$ cat src/rtl/lsu_pkg.sv
`default_nettype none
// ----------------------------------------------------------------------------
// lsu_pkg: funct3 codes, FSM state encoding and request legality helper.
// Rev 1.0
// ----------------------------------------------------------------------------
package lsu_pkg;

  localparam logic [2:0] F3_B  = 3'b000;
  localparam logic [2:0] F3_H  = 3'b001;
  localparam logic [2:0] F3_W  = 3'b010;
  localparam logic [2:0] F3_BU = 3'b100;
  localparam logic [2:0] F3_HU = 3'b101;

  typedef enum logic [1:0] {
    IDLE = 2'd0,
    RD   = 2'd1,
    CAP  = 2'd2,
    WR   = 2'd3
  } lsu_state_e;

  function automatic logic f3_legal(input logic we, input logic [2:0] f3);
    logic ok;
    ok = (f3 == F3_B) || (f3 == F3_H) || (f3 == F3_W);
    if (!we) ok = ok || (f3 == F3_BU) || (f3 == F3_HU);
    return ok;
  endfunction

endpackage
`default_nettype wire

$ cat src/rtl/lsu_lane_align.sv
`default_nettype none
// ----------------------------------------------------------------------------
// lsu_lane_align: load lane extraction/extension and sub-word store merge.
// Rev 1.0
// ----------------------------------------------------------------------------
module lsu_lane_align
  import lsu_pkg::*;
(
  input  logic [2:0]  funct3_i,
  input  logic [1:0]  off_i,
  input  logic [31:0] word_i,
  input  logic [31:0] wdata_i,
  output logic [31:0] load_o,
  output logic [31:0] merge_o
);

  logic [31:0] w_sh_b;
  logic [31:0] w_sh_h;
  logic [31:0] w_mask;
  logic [31:0] w_data;

  always_comb begin
    w_sh_b = word_i >> {off_i, 3'b000};
    w_sh_h = word_i >> {off_i[1], 4'b0000};
    case (funct3_i)
      F3_B:    load_o = {{24{w_sh_b[7]}}, w_sh_b[7:0]};
      F3_BU:   load_o = {24'd0, w_sh_b[7:0]};
      F3_H:    load_o = {{16{w_sh_h[15]}}, w_sh_h[15:0]};
      F3_HU:   load_o = {16'd0, w_sh_h[15:0]};
      default: load_o = word_i;
    endcase
  end

  // Memory has no byte enables: splice the new lane(s) into the word just read.
  always_comb begin
    case (funct3_i)
      F3_B: begin
        w_mask = 32'h0000_00FF << {off_i, 3'b000};
        w_data = {24'd0, wdata_i[7:0]} << {off_i, 3'b000};
      end
      F3_H: begin
        w_mask = 32'h0000_FFFF << {off_i[1], 4'b0000};
        w_data = {16'd0, wdata_i[15:0]} << {off_i[1], 4'b0000};
      end
      default: begin
        w_mask = 32'hFFFF_FFFF;
        w_data = wdata_i;
      end
    endcase
    merge_o = (word_i & ~w_mask) | (w_data & w_mask);
  end

endmodule
`default_nettype wire

$ cat src/rtl/load_store_unit.sv
`default_nettype none
// ----------------------------------------------------------------------------
// load_store_unit: RV32I load/store engine with read-modify-write sub-word stores.
// Rev 1.0
// ----------------------------------------------------------------------------
module load_store_unit
  import lsu_pkg::*;
#(
  parameter int MEM_BYTES = 256
) (
  input  logic        i_clk,
  input  logic        i_rst,
  input  logic        i_req,
  output logic        o_ready,
  input  logic        i_we,
  input  logic [2:0]  i_funct3,
  input  logic [31:0] i_addr,
  input  logic [31:0] i_wdata,
  output logic [31:0] o_rdata,
  output logic        o_done,
  output logic        o_fault,
  output logic [31:0] o_mem_addr,
  output logic [31:0] o_mem_wd,
  output logic        o_mem_wen,
  output logic        o_mem_ren,
  input  logic [31:0] i_mem_rd
);

  localparam int AW = $clog2(MEM_BYTES);

  lsu_state_e  state_q;
  logic        we_q;
  logic [2:0]  funct3_q;
  logic [31:0] addr_q;
  logic [31:0] wdata_q;
  logic [31:0] word_q;
  logic [31:0] rdata_q;
  logic        done_q;
  logic        fault_q;

  logic        w_misalign;
  logic        w_range;
  logic        w_fault;
  logic [31:0] w_load;
  logic [31:0] w_merge;

  assign w_misalign = ((i_funct3[1:0] == 2'b01) && i_addr[0]) ||
                      ((i_funct3[1:0] == 2'b10) && (i_addr[1:0] != 2'b00));
  assign w_range    = |i_addr[31:AW];
  assign w_fault    = !f3_legal(i_we, i_funct3) || w_misalign || w_range;

  lsu_lane_align u_align (
    .funct3_i (funct3_q),
    .off_i    (addr_q[1:0]),
    .word_i   (i_mem_rd),
    .wdata_i  (wdata_q),
    .load_o   (w_load),
    .merge_o  (w_merge)
  );

  always_ff @(posedge i_clk) begin
    if (i_rst) begin
      state_q  <= IDLE;
      we_q     <= 1'b0;
      funct3_q <= 3'd0;
      addr_q   <= 32'd0;
      wdata_q  <= 32'd0;
      word_q   <= 32'd0;
      rdata_q  <= 32'd0;
      done_q   <= 1'b0;
      fault_q  <= 1'b0;
    end else begin
      done_q  <= 1'b0;
      fault_q <= 1'b0;
      case (state_q)
        IDLE: begin
          if (i_req) begin
            if (w_fault) begin
              fault_q <= 1'b1;
            end else begin
              we_q     <= i_we;
              funct3_q <= i_funct3;
              addr_q   <= i_addr;
              wdata_q  <= i_wdata;
              state_q  <= (i_we && (i_funct3 == F3_W)) ? WR : RD;
            end
          end
        end
        RD: state_q <= CAP;
        CAP: begin
          if (we_q) begin
            word_q  <= w_merge;
            state_q <= WR;
          end else begin
            rdata_q <= w_load;
            done_q  <= 1'b1;
            state_q <= IDLE;
          end
        end
        WR: begin
          done_q  <= 1'b1;
          state_q <= IDLE;
        end
        default: state_q <= IDLE;
      endcase
    end
  end

  assign o_ready    = (state_q == IDLE);
  assign o_rdata    = rdata_q;
  assign o_done     = done_q;
  assign o_fault    = fault_q;
  assign o_mem_addr = (state_q != IDLE) ? {addr_q[31:2], 2'b00} : 32'd0;
  assign o_mem_ren  = (state_q == RD) || (state_q == CAP);
  // Gating with reset keeps an aborted store from reaching memory on the reset edge.
  assign o_mem_wen  = (state_q == WR) && !i_rst;
  assign o_mem_wd   = (state_q != WR) ? 32'd0 :
                      (funct3_q == F3_W) ? wdata_q : word_q;

endmodule
`default_nettype wire

$ cat config.mk
export PLATFORM = asap7
export DESIGN_NAME = load_store_unit
export DESIGN_NICKNAME = d
export VERILOG_FILES = /design/src/rtl/lsu_pkg.sv /design/src/rtl/lsu_lane_align.sv /design/src/rtl/load_store_unit.sv
export SDC_FILE = /design/constraint.sdc
export NUM_CORES = 1
export LEC_CHECK = 0
export BUFFER_PORTS_ARGS = -buffer_cell BUFx4_ASAP7_75t_R
export CORE_MARGIN = 0.75
export CORE_UTILIZATION = 50
export CORNER = BC
export DETAILED_ROUTE_END_ITERATION = 12
export PLACE_DENSITY = 0.76
export SLEW_MARGIN = 20
export SYNTH_ARGS = -nofsm -noshare
export SYNTH_HDL_FRONTEND = slang
export SYNTH_SLANG_ARGS = --single-unit
$ cat constraint.sdc
# times in ps, capacitances in fF
create_clock -name i_clk -period 375 [get_ports i_clk]
set_input_delay 37.5 -clock i_clk [delete_from_list [all_inputs] [get_ports i_clk]]
set_output_delay 37.5 -clock i_clk [all_outputs]
set_load 3 [all_outputs]
==> summary.txt <==
Synth
  • Ys async rst share: 0%
  • Yosys synthesis warning count: 1
  • Number of synthesized register bits: 136
  • Most common flop cell mapped by yosys: DFFHQNx1
  • Post-Syn Instances: 797
  • Avg Synthesized Cell Area: about 0.13 sq um
  • Yosys cell types: 33
  • Sequential-to-total area share from yosys stat: between 30% and 40%
  • Post-Syn Area: 105.9 sq um

STA
  • RSZ-0062 raised after global routing: no
  • Setup TNS: 0 ps
  • Final Hold Fails: 0
  • Period utilisation layout: 86.41%
  • Max Clock Freq: 3086 MHz
  • Final worst slack: 50.95 ps
  • Rel. slew slack: 55.45%
  • Final Max Slew Viols: 0
  • Worst-Margin Slew: 142.6 ps
  • Final setup violation count: 0
  • Post-layout min period: 324.1 ps
  • Setup Skew: 3.813 ps

Placed design
  • Post-DP HPWL: 1.861 mm
  • Gp weighted congestion: between 0.5 and 0.6
  • Place WS: 97.00 ps
  • # port buffers: 201

Floorplan
  • Full die area: 257.6 sq um
  • Io pins: 204
  • Die Y: approximately 16 microns
  • Die width: 16.05 microns
  • Core box area: just over 200 sq um
  • Initial Util: approximately half
  • Row cnt: 53

Cells and area
  • Nets: 1117
  • Fillers: 1081
  • Most frequent cells in the layout: BUFx4 (202), DFFHQNx1 (136), NAND2x1 (115)
  • Fraction of layout cells with a size suffix above 1: 49.17%
  • Most common cell after layout, fill and taps aside: BUFx4
  • Inserted Diodes: 0
  • Area grow syn2layout: 27.96%
  • FF/Latch Area: 39.66 sq um
  • Area occupied by multi-input gates: 56.21 sq um
  • Finished Core Util: about 65%

Global route
  • Number of global-route vias before repair: 7833
  • Largest net degree at the start of global routing: 79
  • Grt ovf: 0
  • First-pass GRT wire length: 4.006 mm
  • Gr usage total: 12.10%

Drt
  • Detailed Routing Iterations Pass 1: 4
  • Residual DRC: 0
  • Post-Route WL: ~2.6 mm
  • DR vias: 8404
  • Vias per cell: 7.417
  • Iter 0 DRT Violations: 244
  • Final ANT Viol Nets: 0
  • DR WL/cell: ~2.3 microns

Clock network
  • Clock slew at reported path FFs: 13 ps
  • Clock Latency Late Sink: around 63 ps
  • Postcts setup bufs: 0
  • Root Driver: BUFx4
  • CTS buffer count: 17
  • CTS max path bufs: 2
  • Post_cts resized: 0
  • # clock sinks: 136
  • H-Tree Level Count: 4
  • CTS tree: built

Critical path
  • Critical Path RT: about 340 ps
  • Crit Path Class: register to output port
  • CP max stage delay: 73 ps
  • Worst path slowest cell: DFFHQNx1
  • Crit path DAT: 287 ps
  • Crit path max fanout: 34
  • Crit. End Element: output port
  • Crit-path cells: INVx1 -> AND3x2 -> BUFx3 -> NAND2x1 -> OA211x2 -> BUFx4
  • Critical Path Start Type: register

Pwr
  • PD cells: just under 10000 mW/mm^2
  • Max IR drop VDD: 3410 uV
  • Lkg Pwr: 88.88 nW

Min path
  • Hold Path Class: input pin to register

Run
  • Max cap viols: 0

Status
  • Run status: complete, no violations
==> cells by family after synthesis <==
group                     count (synthesis)  share of synthesized area [%]
DFF                                     136                          37.47
AOI/OAI and AO/OA                       262                          31.43
xor gates and xnor gates                  1                         0.1515
other                                     1                        0.04132
buffers and inverters                   155                          9.421
and+or+nand+nor                         242                          21.49
==> report_power, final <==
group | total (mW) | internal, mW | leakage (nW) | switching [mW]
clock | 0.663 | 0.387 | 5.75 | 0.275
combinational | 0.0924 | 0.0544 | 60.7 | 0.0380
sequential | 0.547 | 0.547 | 22.4 | 0.0000583
total | 1.30 | 0.989 | 88.9 | 0.314
==> per-layer routing <==
| metal | track usage [%] | routed length [microns] |
|---|---|---|
| M6 | 0 | 0 |
| M7 | 0 | 0 |
| M4 | 3.248 | 248 |
| M2 | 27.12 | 935 |
| M5 | 4.042 | 121 |
| M3 | 24.48 | 1250 |
==> through the flow <==
step	power [mW]	hold WS (ps)	std cells	area, sq um
after global routing	1.326	0.03118	1133	135.4
after global placement	0.6438	38.59	1043	124.3
after CTS	1.302	0.03676	1121	134.6
after floorplan	0.5968	37.57	798	105.9
after detailed placement	0.6437	38.54	1043	124.3
final	1.302	1.518	1133	135.4
==> worst max-delay path: cells and delay by family (launching register included) <==
kind | cells | cell delay [ps]
and+or+nand+nor | 2 | 34
DFF | 1 | 73
buffers and inverters | 3 | 81
AOI/OAI and AO/OA | 1 | 28
==> Yosys cell counts, types with 7 or more instances <==
| cell | count | area [sq um] |
|---|---|---|
| OR4x1 | 16 | 1.633 |
| AND3x1 | 10 | 0.8748 |
| AND2x2 | 19 | 1.662 |
| AO21x1 | 29 | 2.537 |
| NOR2x2 | 20 | 2.916 |
| OA211x2 | 113 | 13.18 |
| AOI221x1 | 33 | 6.736 |
| OA21x2 | 38 | 3.878 |
| AOI22x1 | 7 | 1.021 |
| OR3x1 | 17 | 1.487 |
| AOI21x1 | 7 | 0.8165 |
| NAND2x1 | 115 | 10.06 |
| BUFx2 | 59 | 4.301 |
| OAI21x1 | 8 | 0.9331 |
| AO32x1 | 9 | 1.050 |
| AOI211x1 | 11 | 1.925 |
| INVx1 | 81 | 3.543 |
| NOR2x1 | 39 | 3.412 |
| DFFHQNx1 | 136 | 39.66 |
==> sequential cells by signal, indices dropped and copies added, names as in the netlist <==
| name | cells |
|---|---|
| addr_q | 32 |
| funct3_q | 3 |
| o_done | 1 |
| o_fault | 1 |
| o_rdata | 32 |
| state_q | 2 |
| wdata_q | 32 |
| we_q | 1 |
| word_q | 32 |
==> worst paths after layout <==
path                 from          end  slack, ps  cells past startpoint
max           funct3_q[1]  o_mem_wd[6]         51                      6
min          i_mem_rd[28]  o_rdata[28]          2                      3
min reg2reg     addr_q[8]    addr_q[8]         39                      1
max reg2reg    state_q[0]  wdata_q[16]        107                      6
==> timing repair <==
action	4_1_cts	5_1_grt
hold endpoints to repair	46	12
hold buffers	46	12
setup endpoints to repair	0	0
==> area by class of cell <==
type / instances / area share (%)
multi-input cells: 505 / 41.50
flip-flops and latches: 136 / 29.28
repair buffers: 270 / 19.11
clock buffers: 20 / 3.455
inverters: 82 / 2.659
well taps: 106 / 2.282
clock inverters: 12 / 1.658
tie cells: 2 / 0.06459
Note: power is estimated with default switching activity, not from simulation.
